## src/rtl/dcache_pkg.sv

```systemverilog
// dcache_pkg: shared types for the dcache-to-L2 miss interface.
// Line-address slicing, read FSM encodings and victim buffer entry.
`ifndef DCACHE_PKG_SV
`define DCACHE_PKG_SV

`define DCACHE_LINE_ADDR(a) a[$bits(a)-1:dcache_pkg::LINE_OFS_W]

package dcache_pkg;

    localparam int LINE_OFS_W = 4;
    localparam int DEF_ADDR_W = 32;
    localparam int DEF_LINE_W = 128;
    localparam int LADDR_W    = DEF_ADDR_W - LINE_OFS_W;

    typedef enum logic [2:0] {
        RD_IDLE = 3'd0,
        RD_REQ  = 3'd1,
        RD_WAIT = 3'd2,
        RD_FILL = 3'd3,
        RD_DONE = 3'd4
    } rd_state_e;

    typedef struct packed {
        logic                  valid;
        logic [LADDR_W-1:0]    line_addr;
        logic [DEF_LINE_W-1:0] data;
    } wbuf_entry_t;

endpackage

`endif

```

## src/rtl/dcache_wbuf.sv

```systemverilog
// dcache_wbuf: victim write-back FIFO with pointers, count and flags.
// DCACHE_WBUF_FWD_EN adds an associative lookup (youngest match wins).
module dcache_wbuf
    import dcache_pkg::*;
#(
    parameter int DEPTH = 2
) (
    input  logic                  clk,
    input  logic                  reset,
    input  logic                  enq,
    input  logic [LADDR_W-1:0]    enq_addr,
    input  logic [DEF_LINE_W-1:0] enq_data,
    input  logic                  deq,
    output logic [LADDR_W-1:0]    head_addr,
    output logic [DEF_LINE_W-1:0] head_data,
`ifdef DCACHE_WBUF_FWD_EN
    input  logic [LADDR_W-1:0]    match_addr,
    output logic                  match_hit,
    output logic [DEF_LINE_W-1:0] match_data,
`endif
    output logic                  full,
    output logic                  empty
);

    localparam int PW = $clog2(DEPTH);
    localparam int CW = PW + 1;

    wbuf_entry_t     mem_q [DEPTH];
    wbuf_entry_t     mem_d [DEPTH];
    logic [PW-1:0]   wr_ptr_q, wr_ptr_d;
    logic [PW-1:0]   rd_ptr_q, rd_ptr_d;
    logic [CW-1:0]   count_q, count_d;
    logic            enq_ok, deq_ok;

    assign full      = (count_q == CW'(DEPTH));
    assign empty     = (count_q == '0);
    assign enq_ok    = enq & ~full;
    assign deq_ok    = deq & ~empty;
    assign head_addr = mem_q[rd_ptr_q].line_addr;
    assign head_data = mem_q[rd_ptr_q].data;

    // Next-state for storage, pointers and occupancy count
    always_comb begin
        mem_d    = mem_q;
        wr_ptr_d = wr_ptr_q;
        rd_ptr_d = rd_ptr_q;
        if (enq_ok) begin
            mem_d[wr_ptr_q].valid     = 1'b1;
            mem_d[wr_ptr_q].line_addr = enq_addr;
            mem_d[wr_ptr_q].data      = enq_data;
            wr_ptr_d                  = wr_ptr_q + 1'b1;
        end
        if (deq_ok) begin
            mem_d[rd_ptr_q].valid = 1'b0;
            rd_ptr_d              = rd_ptr_q + 1'b1;
        end
        count_d = count_q + CW'(enq_ok) - CW'(deq_ok);
    end

    // Storage and pointer registers
    always_ff @(posedge clk) begin
        if (!reset) begin
            wr_ptr_q <= '0;
            rd_ptr_q <= '0;
            count_q  <= '0;
            for (int i = 0; i < DEPTH; i++) begin
                mem_q[i] <= '0;
            end
        end else begin
            wr_ptr_q <= wr_ptr_d;
            rd_ptr_q <= rd_ptr_d;
            count_q  <= count_d;
            mem_q    <= mem_d;
        end
    end

`ifdef DCACHE_WBUF_FWD_EN
    // Scan oldest to youngest so the youngest matching entry wins
    always_comb begin
        logic [PW-1:0] idx;
        idx        = '0;
        match_hit  = 1'b0;
        match_data = '0;
        for (int i = 0; i < DEPTH; i++) begin
            idx = rd_ptr_q + PW'(i);
            if (mem_q[idx].valid &&
                mem_q[idx].line_addr == match_addr) begin
                match_hit  = 1'b1;
                match_data = mem_q[idx].data;
            end
        end
    end
`endif

endmodule

```

## src/rtl/dcache_l2_if.sv

```systemverilog
// dcache_l2_if: refill read FSM, victim buffer and shared L2 port.
// Optional DCACHE_WBUF_FWD_EN: reads served from / bypass the wbuf.
module dcache_l2_if
    import dcache_pkg::*;
#(
    parameter int ADDR_W     = 32,
    parameter int LINE_W     = 128,
    parameter int WBUF_DEPTH = 2
) (
    input  logic                     clk,
    input  logic                     reset,
    input  logic                     drq,
    input  logic                     l2_cache_rw,
    input  logic [ADDR_W-1:0]        l2_addr,
    input  logic [LINE_W-1:0]        data_rd,
    output logic                     l2_busy,
    output logic                     l2_rdy,
    output logic [LINE_W-1:0]        data_wd_l2,
    output logic                     complete,
    output logic                     l2_complete,
    output logic                     l2_req,
    output logic                     l2_we,
    output logic [ADDR_W-5:0]        l2_req_addr,
    output logic [LINE_W-1:0]        l2_wdata,
    input  logic                     l2_gnt,
    input  logic                     l2_rvalid,
    input  logic [LINE_W-1:0]        l2_rdata
);

    localparam int LA_W = ADDR_W - LINE_OFS_W;

    rd_state_e           state_q, state_d;
    logic [LA_W-1:0]     rd_addr_q, rd_addr_d;
    logic [LINE_W-1:0]   rdata_q, rdata_d;
    logic                l2_complete_q, l2_complete_d;
    logic                drain_hold_q, drain_hold_d;

    logic [LA_W-1:0]     req_line;
    logic                unused_lo;
    logic                in_idle, mask;
    logic                wr_accept, rd_req_ok;
    logic                rd_go, rd_hit, rd_stall;
    logic                drain_req, rd_owns;
    logic                wb_full, wb_empty;
    logic [LA_W-1:0]     wb_head_addr;
    logic [LINE_W-1:0]   wb_head_data;
    logic [LINE_W-1:0]   hit_data;

    assign req_line  = `DCACHE_LINE_ADDR(l2_addr);
    assign unused_lo = ^l2_addr[LINE_OFS_W-1:0];

    assign in_idle   = (state_q == RD_IDLE);
    assign mask      = l2_complete_q | (state_q == RD_DONE);
    assign wr_accept = in_idle & drq & l2_cache_rw & ~wb_full & ~mask;
    assign rd_req_ok = in_idle & drq & ~l2_cache_rw & ~mask;

`ifdef DCACHE_WBUF_FWD_EN
    logic wb_hit;

    assign rd_hit = rd_req_ok & wb_hit;
    assign rd_go  = rd_req_ok & ~wb_hit & ~drain_hold_q;
`else
    assign hit_data = '0;
    assign rd_hit   = 1'b0;
    assign rd_go    = rd_req_ok & wb_empty & ~drain_hold_q;
`endif

    assign rd_stall  = rd_req_ok & ~rd_hit & ~rd_go;
    assign rd_owns   = (state_q == RD_REQ) | (state_q == RD_WAIT);
    assign drain_req = ~wb_empty & ~rd_owns & ~rd_go;

    dcache_wbuf #(
        .DEPTH      (WBUF_DEPTH)
    ) u_wbuf (
        .clk        (clk),
        .reset      (reset),
        .enq        (wr_accept),
        .enq_addr   (req_line),
        .enq_data   (data_rd),
        .deq        (drain_req & l2_gnt),
        .head_addr  (wb_head_addr),
        .head_data  (wb_head_data),
`ifdef DCACHE_WBUF_FWD_EN
        .match_addr (req_line),
        .match_hit  (wb_hit),
        .match_data (hit_data),
`endif
        .full       (wb_full),
        .empty      (wb_empty)
    );

    // Read FSM next state, latched address and refill line
    always_comb begin
        state_d       = state_q;
        rd_addr_d     = rd_addr_q;
        rdata_d       = rdata_q;
        l2_complete_d = wr_accept;
        drain_hold_d  = drain_req & ~l2_gnt;
        unique case (state_q)
            RD_IDLE: begin
                if (rd_hit) begin
                    state_d   = RD_FILL;
                    rd_addr_d = req_line;
                    rdata_d   = hit_data;
                end else if (rd_go) begin
                    state_d   = RD_REQ;
                    rd_addr_d = req_line;
                end
            end
            RD_REQ: begin
                if (l2_gnt) state_d = RD_WAIT;
            end
            RD_WAIT: begin
                if (l2_rvalid) begin
                    state_d = RD_FILL;
                    rdata_d = l2_rdata;
                end
            end
            RD_FILL: state_d = RD_DONE;
            RD_DONE: state_d = RD_IDLE;
            default: state_d = RD_IDLE;
        endcase
    end

    // L2 port mux: read owns it in REQ/WAIT, else the drain head
    always_comb begin
        l2_req      = 1'b0;
        l2_we       = 1'b0;
        l2_req_addr = rd_addr_q;
        l2_wdata    = wb_head_data;
        if (state_q == RD_REQ) begin
            l2_req = 1'b1;
        end else if (drain_req) begin
            l2_req      = 1'b1;
            l2_we       = 1'b1;
            l2_req_addr = wb_head_addr;
        end
    end

    // FSM state and pulse registers
    always_ff @(posedge clk) begin
        if (!reset) begin
            state_q       <= RD_IDLE;
            rd_addr_q     <= '0;
            rdata_q       <= '0;
            l2_complete_q <= 1'b0;
            drain_hold_q  <= 1'b0;
        end else begin
            state_q       <= state_d;
            rd_addr_q     <= rd_addr_d;
            rdata_q       <= rdata_d;
            l2_complete_q <= l2_complete_d;
            drain_hold_q  <= drain_hold_d;
        end
    end

    assign l2_busy     = ~in_idle | wb_full | rd_stall;
    assign l2_rdy      = (state_q == RD_FILL);
    assign complete    = (state_q == RD_DONE);
    assign l2_complete = l2_complete_q;
    assign data_wd_l2  = rdata_q;

endmodule

```

## config.mk

```make
export PLATFORM = asap7
export DESIGN_NAME = dcache_l2_if
export DESIGN_NICKNAME = d
export VERILOG_FILES = /design/src/rtl/dcache_pkg.sv /design/src/rtl/dcache_wbuf.sv /design/src/rtl/dcache_l2_if.sv
export SDC_FILE = /design/constraint.sdc
export NUM_CORES = 1
export LEC_CHECK = 0
export ABC_AREA = 0
export BUFFER_PORTS_ARGS = -buffer_cell BUFx2_ASAP7_75t_R
export CAP_MARGIN = 15
export CORE_AREA = 2 2 31.3 31.5
export CORNER = WC
export DETAILED_ROUTE_END_ITERATION = 12
export DIE_AREA = 0 0 33.3 33.5
export PLACE_DENSITY = 0.67
export REMOVE_ABC_BUFFERS = 1
export SLEW_MARGIN = 0
export SYNTH_ARGS = -nofsm -noshare
export SYNTH_HDL_FRONTEND = slang
export SYNTH_SLANG_ARGS = --single-unit
```

## constraint.sdc

```tcl
# times in ps, capacitances in fF
create_clock -name clk -period 557 [get_ports clk]
set_input_delay 27.85 -clock clk [delete_from_list [all_inputs] [get_ports clk]]
set_output_delay 27.85 -clock clk [all_outputs]
set_load 2 [all_outputs]
```

# [Yosys cells after proc, flatten, opt, wreduce, memory -nomap -nowiden]
# Index checks and enable logic that the tools add are counted.
[totals] reg_bits=479 out_inout_bits=290
[op_classes] order_cmp=4 reduce_logical=7 n_addsub=4 n_eq_ne=8 n_bitwise=30 muxes=26
[op_table] cell="bitwise mux 314 bit" n=4
[op_table] cell="demux 157 bit (select 1 bit)" n=4
[op_table] cell="2-to-1 mux 314 bit" n=2
[op_table] cell="2-to-1 mux 156 bit" n=4
[op_table] cell="2-to-1 mux 157 bit" n=2
[op_table] cell="2-to-1 mux 128 bit" n=1
[op_table] cell="2-to-1 mux 28 bit" n=2
[op_table] cell="AND 1 bit" n=15
[op_table] cell="case mux 3 bit (4 select lines)" n=1
[op_table] cell="2-to-1 mux 3 bit" n=3
[op_table] cell="inverter 1 bit" n=9
[op_table] cell="equality test 3 x 2 -> 1 bit, second input constant" n=2
[op_table] cell=">= comparator 2 bit, second input constant" n=2
[op_table] cell="less-than comparator 2 x 1 -> 1 bit, second input constant" n=2
[op_table] cell="!= test 2 bit, second input constant" n=2
[op_table] cell="inverter 1 -> 2 bit" n=2
[op_table] cell="OR 1 bit" n=4
[op_table] cell="AND reduction 2 bit" n=2
[op_table] cell="equality test 3 x 1 -> 1 bit, second input constant" n=1
[op_table] cell="equality test 3 bit, second input constant" n=1
[op_table] cell="zero test 3 bit" n=1
[op_table] cell="2-to-1 mux 1 bit" n=3
[op_table] cell="AND reduction 3 bit" n=1
[op_table] cell="adder 1 bit, second input constant" n=2
[op_table] cell="other kinds (6)" n=7

# [Depth between registers and ports, before layout]
# Gate-level depths: netlist of the first run.
[depth] ltp_word=11 mapped_depth=9 depth_no_buf=5

# [By module]
# Synthesis of the first run repeated with hierarchy kept, for this count alone.
[unflattened] hier_cells=2867 area_unflattened_um2=364.719
[by_module_without_submodules] mod="dcache_wbuf" area_each_um2=239.229 cells_per_inst=1885 seq_area_each_um2=92.146 n_inst=1
[by_module_without_submodules] mod="dcache_l2_if" area_each_um2=125.490 cells_per_inst=982 seq_area_each_um2=46.948 n_inst=1

# [Worst setup path after synthesis of the first run]
# OpenSTA, ideal clock, no wires.
[synth_path] path_type="flip-flop to flip-flop" from="reg state_q[0]" to="reg rd_addr_q[16]" path_stages_with_launch=9 arrival_time_ps=423.4 period_less_slack_ps=451.0 path_buffers=3 setup_time_ps=27.6 required_ps=529.4 setup_slack_ps=106.0 path_cell_list="DFFHQNx1 INVx1 OR3x1 OR5x1 BUFx6f BUFx6f NAND2x1 OA211x2 BUFx2"
[synth_via] elab_chain_cells=7 word_cells_on_any_way=10 classes_between="eq/ne: 1; bitwise: 7; reduce/logical: 2"
[synth_lines] item="start: declaration" line_no="dcache_l2_if.sv:32" source="rd_state_e state_q, state_d;"
[synth_lines] item="start signal: assignment" line_no="dcache_l2_if.sv:149" source="state_q <= state_d;"
[synth_lines] item="zero test 3 bit or equality test 3 bit (tied branches)" line_no="dcache_l2_if.sv:52, dcache_l2_if.sv:99, dcache_l2_if.sv:53"
[synth_lines] item="AND 1 bit or OR 1 bit (tied branches)" line_no="dcache_l2_if.sv:55, dcache_l2_if.sv:53"
[synth_lines] item="AND 1 bit or inverter 1 bit (tied branches)" line_no="dcache_l2_if.sv:55" source="assign rd_req_ok = in_idle & drq & ~l2_cache_rw & ~mask;"
[synth_lines] item="AND 1 bit" line_no="dcache_l2_if.sv:55"
[synth_lines] item="AND 1 bit (2 in series)" line_no="dcache_l2_if.sv:65" source="assign rd_go = rd_req_ok & wb_empty & ~drain_hold_q;"
[synth_lines] item="AND reduction 2 bit (no source line) *"
[synth_lines] item="end signal: assignment" line_no="dcache_l2_if.sv:150" source="rd_addr_q <= rd_addr_d;"
[synth_lines] item="end: declaration" line_no="dcache_l2_if.sv:33" source="logic [LA_W-1:0] rd_addr_q, rd_addr_d;"
# Every way passes the cells marked *; elsewhere a longest branch is shown, timed or not.
# A chain may end at the register's enable or synchronous reset.

# [Worst setup path after layout of the first run]
[layout_path] from="reg u_wbuf.rd_ptr_q" to="out l2_req_addr[18]"
[layout_via] elab_chain_cells=6
[layout_lines] item="start: declaration" line_no="dcache_wbuf.sv:31" source="logic [PW-1:0] rd_ptr_q, rd_ptr_d;"
[layout_lines] item="start signal: assignment" line_no="dcache_wbuf.sv:71" source="rd_ptr_q <= rd_ptr_d;"
[layout_lines] item="inverter 1 -> 2 bit (not written as such)" line_no="dcache_wbuf.sv:39" source="assign head_addr = mem_q[rd_ptr_q].line_addr;"
[layout_lines] item="2-to-1 mux 156 bit (not written as such) (3 in series)" line_no="dcache_wbuf.sv:39"
[layout_lines] item="2-to-1 mux 28 bit" line_no="dcache_l2_if.sv:133" source="end else if (drain_req) begin"
[layout_lines] item="2-to-1 mux 28 bit" line_no="dcache_l2_if.sv:131" source="if (state_q == RD_REQ) begin"
[layout_lines] item="end: declaration" line_no="dcache_l2_if.sv:23" source="output logic [ADDR_W-5:0] l2_req_addr,"
# Every way passes these cells. The select of a mux whose other input is x is not followed.

==> metrics.md, run 1 <==
| Metric | Value |
|---|---|
| Wl on M2 | `between 3000 and 4000 um` |
| Diode count | `0` |
| DR iter-0 viols | `684` |
| Cells after Synth | `about 2800` |
| Relative slew slack | `0.248` |
| Final GP Congestion | `~0.59` |
| TritonCTS clock tree | `built` |
| Via/cell ratio | `6.86` |
| Register area share after synthesis | `0.409` |
| Routed via count | `28633` |
| Fillers | `3667` |
| Largest area contributor in the netlist | `DFFHQNx1` |
| Site Rows | `about 110` |
| Synthesis-stage register bit count | `477` |
| CP endpoint kind | `output pin` |
| Synth Warn # | `1` |
| Top cell type's share of synthesized area | `0.409` |
| Pin count of the biggest net entering global routing | `between 100 and 150` |
| Htree depth | `1` |
| Fmax | `1810 MHz` |
| Least-Margin Pin Slew | `between 200 and 250 ps` |
| Port bufs | `579` |
| Max IR drop VDD | `0.00223 V` |
| Routed M3 length | `4490 um` |
| WP data required | `529 ps` |
| Starting Density | `0.399` |
| Power Density | `5470 nW/um^2` |
| Placed cell area | `344 sq um` |
| Min-delay worst type | `in2reg` |
| Register clock-pin slew on the reported worst setup and hold paths | `28 ps` |
| Final Max Tran Viols | `0` |
| Routed WL per cell | `around 2.4 um` |
| Power Total | `0.00239 W` |
| Area of the mapped netlist | `around 340 sq um` |
| Worst setup SP type | `register` |
| P&R area growth vs syn | `28.3%` |
| Clock latency on the worst-skew pair | `149 ps` |
| Share of post-route cells with drive strength above 1 | `0.623` |
| Longest Clk Path Bufs | `3` |
| Endpoints failing setup | `0` |
| Core area | `852 sq um` |
| Synth area leaders | `DFFHQNx1 41%, OA211x2 16%, BUFx2 13%` |
| Clock Sinks | `between 400 and 500` |
| Period utilisation layout | `0.990` |
| Leakage power | `about 6300 nW` |
| Die area | `roughly 1100 sq um` |
| GRT Util Overall | `0.0937` |
| Status | `complete, no violations` |
| Detailed Place HPWL | `roughly 6000 um` |
| WP data arrival | `524 ps` |
| Final #Nets | `4172` |
| Drt pass-1 iters | `4` |
| Synth unique cells | `28` |
| Die Y | `33.5 um` |
| Setup CP Type | `reg2out` |
| Die width | `33.3 um` |
| # IOs | `584` |
| WHS | `5.79 ps` |
| Skew final | `18.7 ps` |
| Detail Route Antenna Nets | `0` |
| DRC | `0` |
| Syn_area_per_cell | `roughly 0.12 sq um` |
| CTS Buf Count | `28` |
| Min Tclk post-route | `551 ps` |
| Grt total ovfl | `0` |
| Critical Path Fanout Max | `61` |
| Max cap viols | `0` |
| Root buf cell | `BUFx8` |
| Fin. Hold Viols | `0` |
| Final Cell Area | `436 sq um` |
| M4 wire length | `1700 um` |
| Drt total wl | `9970 um` |
| First-pass GRT wire length | `13500 um` |
| Vias in the first global route | `23664` |
## layer usage
metal	vias up	part of all wire	GRT usage
M1	10909	-	-
M2	15027	0.34	0.204
M3	2353	0.45	0.172
M4	336	0.17	0.0612
M5	8	0.039	0.0246
M6	0	0	0
M7	-	0	0
## power by group
part           leakage, nW  switching, W  total, W  internal (W)
Combinational         4840      0.000371  0.000800      0.000424
Clock                  258      0.000296  0.000641      0.000345
Sequential            1240     0.0000430  0.000948      0.000904
Total                 6340      0.000710   0.00239       0.00167
## path summary, 6_finish.rpt
kind,start,endpoint,slack [ps],depth (start not counted)
setup / recovery,u_wbuf.rd_ptr_q$_SDFFE_PN0P_,l2_req_addr[18],6,6
hold / removal,l2_rdata[85],data_wd_l2[85]$_SDFFE_PN0P_,6,5
setup reg to reg,state_q[0]$_SDFFE_PN0P_,data_wd_l2[59]$_SDFFE_PN0P_,8,7
hold reg to reg,u_wbuf.mem_q[305]$_SDFF_PN0_,u_wbuf.mem_q[305]$_SDFF_PN0_,125,2
## cells in the final DEF (no fill, tap or decap), types with 3 or more instances in the layout
cell and instances:
AND2x2 8, AND3x1 8, AO21x1 188, BUFx10 5, BUFx12f 4, BUFx16f 26
BUFx2 1667, BUFx3 25, BUFx4f 10, BUFx5 10, BUFx6f 20, BUFx8 4
DFFHQNx1 476, INVx1 294, INVx3 6, NAND2x1 469, NAND2x2 3, NOR2x1 28
OA211x2 470, OA21x2 156
## logic make-up after synthesis
family	synth area share
compound gates	0.258
xor+xnor	0.00189
buf+inv	0.196
flops	0.409
simple gates	0.135
## per-stage QoR
step / setup TNS, ps / std cells / worst slack, ps / utilization
floorplan: -638073 / 2118 / -1457 / -
global placement: 0 / 3042 / 41.8 / 0.404
detailed placement: 0 / 3042 / 39.7 / 0.404
CTS: -254 / 3719 / -12.0 / 0.473
global route: -9.25 / 4171 / -6.20 / 0.512
finish: 0 / 4171 / 5.62 / 0.512
## critical path, cell delays in order, from the launching register on
cell and delay (ps):
DFFHQNx3 110, BUFx6f 43, BUFx12f 40, NAND2x1 41, OA21x2 38, AO21x1 34
BUFx2 36
## registers in the layout, summed over array words and instances (netlist names)
register	flops
rd_addr_q	28
u_wbuf.mem_q	312
u_wbuf.rd_ptr_q	1
l2_complete	1
u_wbuf.wr_ptr_q	1
u_wbuf.count_q	2
state_q	3
drain_hold_q	1
data_wd_l2	128
## synth_stat cells, drive strengths merged
cell and count:
AO221 1, OR2 1, OR3 2, AOI22 1, AND2 8, AOI21 1, OR5 1, OR4 1
AND4 2, DFFHQN 477, OA211 470, AND3 8, XNOR2 2, AO21 188, XOR2 2, INV 296
NAND2 472, BUF 685, NOR2 28, OA21 156, AO211 1
## layout make-up
type                            count  area [sq um]  share of cell area
Clock buffer                       43          11.4              0.0262
Clock inverter                      9         0.991             0.00227
Inverter                          296          13.0              0.0298
Multi-Input combinational cell   1345           134               0.308
Sequential cell                   477           139               0.319
Tap cell                          271          7.90              0.0181
Timing Repair Buffer             1730           130               0.297
## repair_timing
item | in CTS | in global routing
setup buffers | 2 | 3
hold endpoints to repair | 475 | 262
pin swaps | 1 | 1
cloned | 1 | 0
setup endpoints to repair | 76 | 78
hold buffers | 622 | 449
gates resized for setup | 8 | 22
No activity file was read; power rests on OpenSTA's default activity.
==> run 2, diff against run 1 <==
--- a/config.mk
+++ b/config.mk
@@ -7,11 +7,12 @@
 export LEC_CHECK = 0
 export ABC_AREA = 0
 export BUFFER_PORTS_ARGS = -buffer_cell BUFx2_ASAP7_75t_R
-export CAP_MARGIN = 15
+export CAP_MARGIN = 20
 export CORE_AREA = 2 2 31.3 31.5
 export CORNER = WC
 export DETAILED_ROUTE_END_ITERATION = 12
 export DIE_AREA = 0 0 33.3 33.5
+export MAX_ROUTING_LAYER = M5
 export PLACE_DENSITY = 0.67
 export REMOVE_ABC_BUFFERS = 1
 export SLEW_MARGIN = 0
==> metrics.md, run 2 (synthesis results as in run 1) <==
| Metric | Value |
|---|---|
| Status | `finished with violations` |
| Failing checks | `negative setup slack` |
| Register clock-pin slew on the reported worst setup and hold paths | `26 ps (-2 ps)` |
| Placed cell count | `3045 (+0.099%)` |
| Power Density | `5440 nW/um^2 (-0.58%)` |
| Skew final | `20.9 ps (+2.22 ps)` |
| R2r startpoint | `state_q[1]$_SDFFE_PN0P_` |
| Final Max Tran Viols | `0 (unchanged)` |
| Detailed Place HPWL | `5980 um (-0.32%)` |
| Critical Path Fanout Max | `63 (+3.3%)` |
| Grt total ovfl | `0 (unchanged)` |
| Starting Density | `0.399 (unchanged)` |
| Longest Clk Path Bufs | `3 (unchanged)` |
| DRC | `0 (unchanged)` |
| Grt M3 use | `0.175 (+0.00295)` |
| Period utilisation layout | `1.02 (+0.0348)` |
| RSZ-0062 raised after global routing | `yes` |
| First-pass GRT wire length | `13500 um (+0.35%)` |
| Setup CP Type | `reg2out` |
| Worst reg-to-reg setup slack | `21 ps (+13 ps)` |
| Reg2Reg Depth | `7 (unchanged)` |
| Non-filler cells in the finished layout | `4198 (+0.65%)` |
| Diode count | `0 (unchanged)` |
| Max cap viols | `0 (unchanged)` |
| R2r endpoint | `data_wd_l2[127]$_SDFFE_PN0P_` |
| Placed cell area | `345 sq um (about the same)` |
| Drt pass-1 iters | `4 (unchanged)` |
| Relative slew slack | `0.274 (+0.0263)` |
| Pre-CTS WS | `59.4 ps (+19.7 ps)` |
| Die Y | `33.5 um (unchanged)` |
| Core area | `852 sq um (unchanged)` |
| Most Crowded Layer GR | `M2` |
| Drt total wl | `9980 um (+0.12%)` |
| Final GP Congestion | `0.655 (+11%)` |
| Die width | `33.3 um (unchanged)` |
| Worst setup SP type | `register` |
| GR Layer Usage M4 | `0.0570 (-0.00421)` |
| CTS Buf Count | `28 (unchanged)` |
| Pin count of the biggest net entering global routing | `119 (+5.3%)` |
| CP endpoint kind | `output pin` |
| WP data required | `529 ps (about the same)` |
| Largest reg by FF count | `u_wbuf.mem_q` |
| Clock latency on the worst-skew pair | `150 ps (about the same)` |
| Final #Nets | `4199 (+0.65%)` |
| Least-Margin Pin Slew | `232 ps (-8.42 ps)` |
| Max IR drop VDD | `0.00269 V (+20%)` |
| Final Cell Area | `438 sq um (+0.43%)` |
| Vias in the first global route | `23978 (+1.3%)` |
| Site Rows | `108 (unchanged)` |
| Htree depth | `1 (unchanged)` |
| Crit path from | `u_wbuf.rd_ptr_q$_SDFFE_PN0P_` |
| Clock Sinks | `477 (unchanged)` |
| Leakage power | `6370 nW (+0.40%)` |
| Root buf cell | `BUFx8` |
| Most common cell after layout, fill and taps aside | `BUFx2` |
| TritonCTS clock tree | `built` |
| GR M2 Demand/Resource | `0.208 (+0.00391)` |
| Routed WL per cell | `2.38 um (-0.52%)` |
| Routed via count | `28724 (+0.32%)` |
| Share of post-route cells with drive strength above 1 | `0.627 (+0.00387)` |
| Detail Route Antenna Nets | `0 (unchanged)` |
| Min-delay worst type | `in2reg` |
| # IOs | `584 (unchanged)` |
| Min Tclk post-route | `571 ps (+19.4 ps)` |
| GRT Util Overall | `0.123 (+0.0291)` |
| Most frequent cells in the layout | `1702 x BUFx2, 476 x DFFHQNx1, 470 x OA211x2` |
| Endpoints failing setup | `20 (+20)` |
| DR iter-0 viols | `779 (+14%)` |
| P&R area growth vs syn | `28.8%` |
| Power Total | `0.00239 W (-0.14%)` |
| Port bufs | `579 (unchanged)` |
| Fin. Hold Viols | `0 (unchanged)` |
| CP endpoint | `l2_wdata[44]` |
| Fmax | `1750 MHz (-3.4%)` |
| Die area | `1120 sq um (unchanged)` |
| Final worst slack | `-13.8 ps (-19.4 ps)` |
| WP data arrival | `543 ps (+19 ps)` |
| Largest register FFs | `312 (unchanged)` |
| Via/cell ratio | `6.84 (-0.33%)` |
==> run 2: changes by cell type in the layout (fill, tap and decap cells not counted), sizes merged <==
cell | before | now
BUF | 1773 | 1801
INV | 304 | 303
==> run 2: worst max-delay path: stages, from the launching register on <==
cell      delay, ps
DFFHQNx3        114
BUFx2            48
BUFx10           47
NAND2x1          51
OA21x2           40
BUFx2            37
==> run 2: metrics by stage <==
stage	util	setup TNS, ps	hold WS, ps
floorplan	-	-638073	30.7
global placement	0.405	0	79.6
detailed placement	0.405	0	80.5
CTS	0.473	0	-78.0
global route	0.515	-510	-1.63
finish	0.515	-128	5.91
==> run 2: timing repair <==
action	CTS	global route
setup endpoints to repair	96	82
resized for setup	8	21
cloned	2	0
endpoints found under the hold margin	475	286
pin swaps	0	2
hold buffers	623	468
setup buffers	5	4
==> run 2: worst min path at each step <==
stage                 start                            to  slack [ps]  depth (start not counted)
6_report        l2_rdata[8]    data_wd_l2[8]$_SDFFE_PN0P_           6                          5
5_1_grt        l2_rdata[15]   data_wd_l2[15]$_SDFFE_PN0P_          -2                          5
3_5_place_dp         l2_gnt       drain_hold_q$_SDFF_PN0_          80                          3
3_3_place_gp         l2_gnt       drain_hold_q$_SDFF_PN0_          80                          3
2_1_floorplan         reset  u_wbuf.wr_ptr_q$_SDFFE_PN0P_          31                          1
4_1_cts        data_rd[123]  u_wbuf.mem_q[280]$_SDFF_PN0_         -78                          2
==> run 2: metal layers <==
| layer | share of wire | routed length, um |
|---|---|---|
| M2 | 0.34 | 3420 |
| M3 | 0.45 | 4530 |
| M4 | 0.16 | 1640 |
| M5 | 0.040 | 397 |
| M6 | 0 | 0 |
| M7 | 0 | 0 |
==> run 2: power breakdown <==
group / internal (W) / leakage [nW] / switching (W)
sequential: 0.000904 / 1240 / 0.0000436
clock: 0.000335 / 252 / 0.000297
combinational: 0.000426 / 4870 / 0.000374
==> run 2: final cells by class <==
class	instances	area (sq um)
well taps	271	7.90
clock inverters	8	1.02
multi-input cells	1345	135
clock buffers	44	11.2
repair buffers	1757	131
flip-flops and latches	477	139
fillers	3688	414
inverters	296	13.0
==> run 3, diff against run 2 <==
--- a/config.mk
+++ b/config.mk
@@ -8,14 +8,16 @@
 export ABC_AREA = 0
 export BUFFER_PORTS_ARGS = -buffer_cell BUFx2_ASAP7_75t_R
 export CAP_MARGIN = 20
-export CORE_AREA = 2 2 31.3 31.5
+export CORE_AREA = 2 2 32.3 32.5
 export CORNER = WC
 export DETAILED_ROUTE_END_ITERATION = 12
-export DIE_AREA = 0 0 33.3 33.5
+export DIE_AREA = 0 0 34.3 34.5
 export MAX_ROUTING_LAYER = M5
-export PLACE_DENSITY = 0.67
+export PLACE_DENSITY = 0.66
 export REMOVE_ABC_BUFFERS = 1
 export SLEW_MARGIN = 0
 export SYNTH_ARGS = -nofsm -noshare
 export SYNTH_HDL_FRONTEND = slang
+export SYNTH_HIERARCHICAL = 1
+export SYNTH_MINIMUM_KEEP_SIZE = 0
 export SYNTH_SLANG_ARGS = --single-unit
==> metrics.md, run 3 <==
| Metric | Value |
|---|---|
| Status | `complete, no violations` |
| Area of the mapped netlist | `365 sq um (+7.2%)` |
| Largest register FFs | `312 (unchanged)` |
| DR iter-0 viols | `540 (-31%)` |
| Synth unique cells | `30 (+7.1%)` |
| Critical Path Fanout Max | `44 (-30%)` |
| Period utilisation layout | `0.983 (-0.0421)` |
| WP data arrival | `519 ps (-23 ps)` |
| Placed cell count | `3088 (+1.4%)` |
| Htree depth | `1 (unchanged)` |
| Synth area leaders | `DFFHQNx1 38%, OA211x2 15%, NAND2x1 11%` |
| Sequential Area | `139 sq um (about the same)` |
| Largest reg by FF count | `u_wbuf/mem_q` |
| Most frequent cell after synthesis | `DFFHQNx1` |
| Register area share after synthesis | `0.381 (-0.0275)` |
| Fmax | `1830 MHz (+4.3%)` |
| Internal power | `0.00150 W (-10%)` |
| WHS | `9.39 ps (+3.47 ps)` |
| Synth cell count leaders | `477 x DFFHQNx1, 470 x NAND2x1, 469 x OA211x2` |
| CP endpoint kind | `output pin` |
| Reg power frac | `0.444 (+0.046)` |
| Share of post-route cells with drive strength above 1 | `0.626 (-0.000645)` |
| Port bufs | `579 (unchanged)` |
| Power Density | `4600 nW/um^2 (-15%)` |
| Die Y | `34.5 um (+3.0%)` |
| Min-delay worst type | `in2reg` |
| # IOs | `584 (unchanged)` |
| Core area | `914 sq um (+7.3%)` |
| TritonCTS clock tree | `built` |
| WP data required | `529 ps (about the same)` |
| Worst setup SP type | `register` |
| Share of async-settable or async-resettable flops after synthesis | `0 (unchanged)` |
| Register clock-pin slew on the reported worst setup and hold paths | `26 ps (about the same)` |
| Net Sw Frac | `0.266 (-0.0331)` |
| Clock power share | `0.315 (+0.050)` |
| Via/cell ratio | `6.88 (+0.61%)` |
| Hold Path Depth | `5 (unchanged)` |
| Site Rows | `112 (+3.7%)` |
| Grt total ovfl | `0 (unchanged)` |
| P_sw | `0.000545 W (-24%)` |
| Synth Warn # | `33 (+32)` |
| Routed WL per cell | `2.37 um (-0.29%)` |
| Clock Sinks | `477 (unchanged)` |
| Detailed Place HPWL | `6010 um (+0.52%)` |
| Pre-CTS WS | `32.5 ps (-26.9 ps)` |
| Predominant post-synthesis flop cell | `DFFHQNx1` |
| First-pass GRT wire length | `13400 um (-0.98%)` |
| Syn_area_per_cell | `0.127 sq um (+4.8%)` |
| Combinational group share of total power | `0.241 (-0.096)` |
| Leakage power | `6380 nW (+0.12%)` |
| Skew final | `16.2 ps (-4.67 ps)` |
| Non-filler cells in the finished layout | `4121 (-1.8%)` |
| Final GP Congestion | `0.634 (-3.1%)` |
| Final Max Tran Viols | `0 (unchanged)` |
| Reg2Reg Depth | `6 (-1)` |
| Cells after Synth | `2867 (+2.3%)` |
| Die area | `1180 sq um (+6.1%)` |
| Drt pass-1 iters | `4 (unchanged)` |
| Area of the multi-input gates | `144 sq um (+6.4%)` |
| Setup CP Type | `reg2out` |
| Die width | `34.3 um (+3.0%)` |
| CTS Buf Count | `28 (unchanged)` |
| Root buf cell | `BUFx8` |
| Diode count | `0 (unchanged)` |
| Final worst slack | `9.71 ps (+23.5 ps)` |
| Most frequent cells in the layout | `1536 x BUFx2, 474 x DFFHQNx1, 469 x OA211x2` |
| Endpoints failing setup | `0 (-100%)` |
| Most common cell after layout, fill and taps aside | `BUFx2` |
| Fin. Hold Viols | `0 (unchanged)` |
| Starting Density | `0.399 (-0.000544)` |
| Synthesis-stage register bit count | `477 (unchanged)` |
| RSZ-0062 raised after global routing | `yes` |
| Longest Clk Path Bufs | `3 (unchanged)` |
| Relative slew slack | `0.291 (+0.0173)` |
| DRC | `0 (unchanged)` |
| Final #Nets | `4112 (-2.1%)` |
| Routed via count | `28370 (-1.2%)` |
| Fillers | `4082 (+11%)` |
| Max IR drop VDD | `0.00253 V (-6.1%)` |
| Max cap viols | `0 (unchanged)` |
| Drt total wl | `9770 um (-2.1%)` |
| Largest area contributor in the netlist | `DFFHQNx1` |
| P&R area growth vs syn | `21.9%` |
| GRT Util Overall | `0.113 (-0.0102)` |
| Least-Margin Pin Slew | `227 ps (-5.54 ps)` |
| Top cell type's share of synthesized area | `0.381 (-0.0275)` |
| Pin count of the biggest net entering global routing | `136 (+14%)` |
| Min Tclk post-route | `547 ps (-23.5 ps)` |
| Vias in the first global route | `24636 (+2.7%)` |
| Detail Route Antenna Nets | `0 (unchanged)` |
| Clock latency on the worst-skew pair | `146 ps (-5 ps)` |
## run 3: area by class of cell
class | instances | share of cell area
clock inverters | 10 | 0.00325
multi-input cells | 1356 | 0.323
inverters | 324 | 0.0320
flip-flops and latches | 477 | 0.313
clock buffers | 42 | 0.0257
repair buffers | 1631 | 0.285
well taps | 281 | 0.0184
## run 3: logic make-up (layout without fill, tap and decap cells)
kind of cell / Yosys count / in the layout / share of synthesized area
AND/OR/NAND/NOR: 660 / 661 / 0.167
AO/OA/AOI/OAI: 693 / 693 / 0.223
buffers and inverters: 1035 / 2007 / 0.227
XOR/XNOR: 2 / 2 / 0.000879
flip-flops: 477 / 477 / 0.381
## run 3: path summary, 6_finish.rpt
kind / slack, ps / start / end
max: 10 / u_wbuf/rd_ptr_q$_SDFFE_PN0P_ / l2_wdata[59]
min: 9 / data_rd[113] / u_wbuf/mem_q[270]$_SDFF_PN0_
max reg2reg: 10 / state_q[1]$_SDFFE_PN0P_ / data_wd_l2[107]$_SDFFE_PN0P_
min reg2reg: 109 / u_wbuf/wr_ptr_q$_SDFFE_PN0P_ / u_wbuf/wr_ptr_q$_SDFFE_PN0P_
## run 3: metal layers
layer	global-route usage	wire length [um]	vias to the layer above
M5	0.0290	535	0
M7	-	0	-
M4	0.0497	1220	389
M1	-	-	11051
M3	0.168	4570	2044
M2	0.179	3440	14886
M6	-	0	0
## run 3: critical path: stages (launching register included)
cell and delay, ps:
DFFHQNx3 125, BUFx12f 49, BUFx12f 46, NAND2x1 38, OA21x2 38, BUFx2 36
## run 3: power groups by stage
stage	sequential, W	clock (W)	combinational (W)
after floorplan	0.000939	0	0.000343
after global placement	0.000935	0	0.000377
after detailed placement	0.000935	0	0.000378
after CTS	0.000908	0.000653	0.000444
after global routing	0.000910	0.000674	0.000516
final	0.000909	0.000645	0.000493
## run 3: stage by stage
stage	utilization	TNS (ps)	power [W]	instance area (sq um)
detailed placement	0.387	0	0.00131	354
global route	0.486	-245	0.00210	444
floorplan	-	-906065	0.00128	296
global placement	0.387	0	0.00131	354
finish	0.486	0	0.00205	444
CTS	0.453	-936	0.00200	414
## run 3: repair_timing
action                                  in CTS  in global routing
hold buffers                               629                331
gates resized for setup                     46                103
endpoints found under the hold margin      475                119
pin swaps                                    2                  7
endpoints found under the setup margin     146                250
gates cloned                                 1                  6
setup buffers                                1                 13
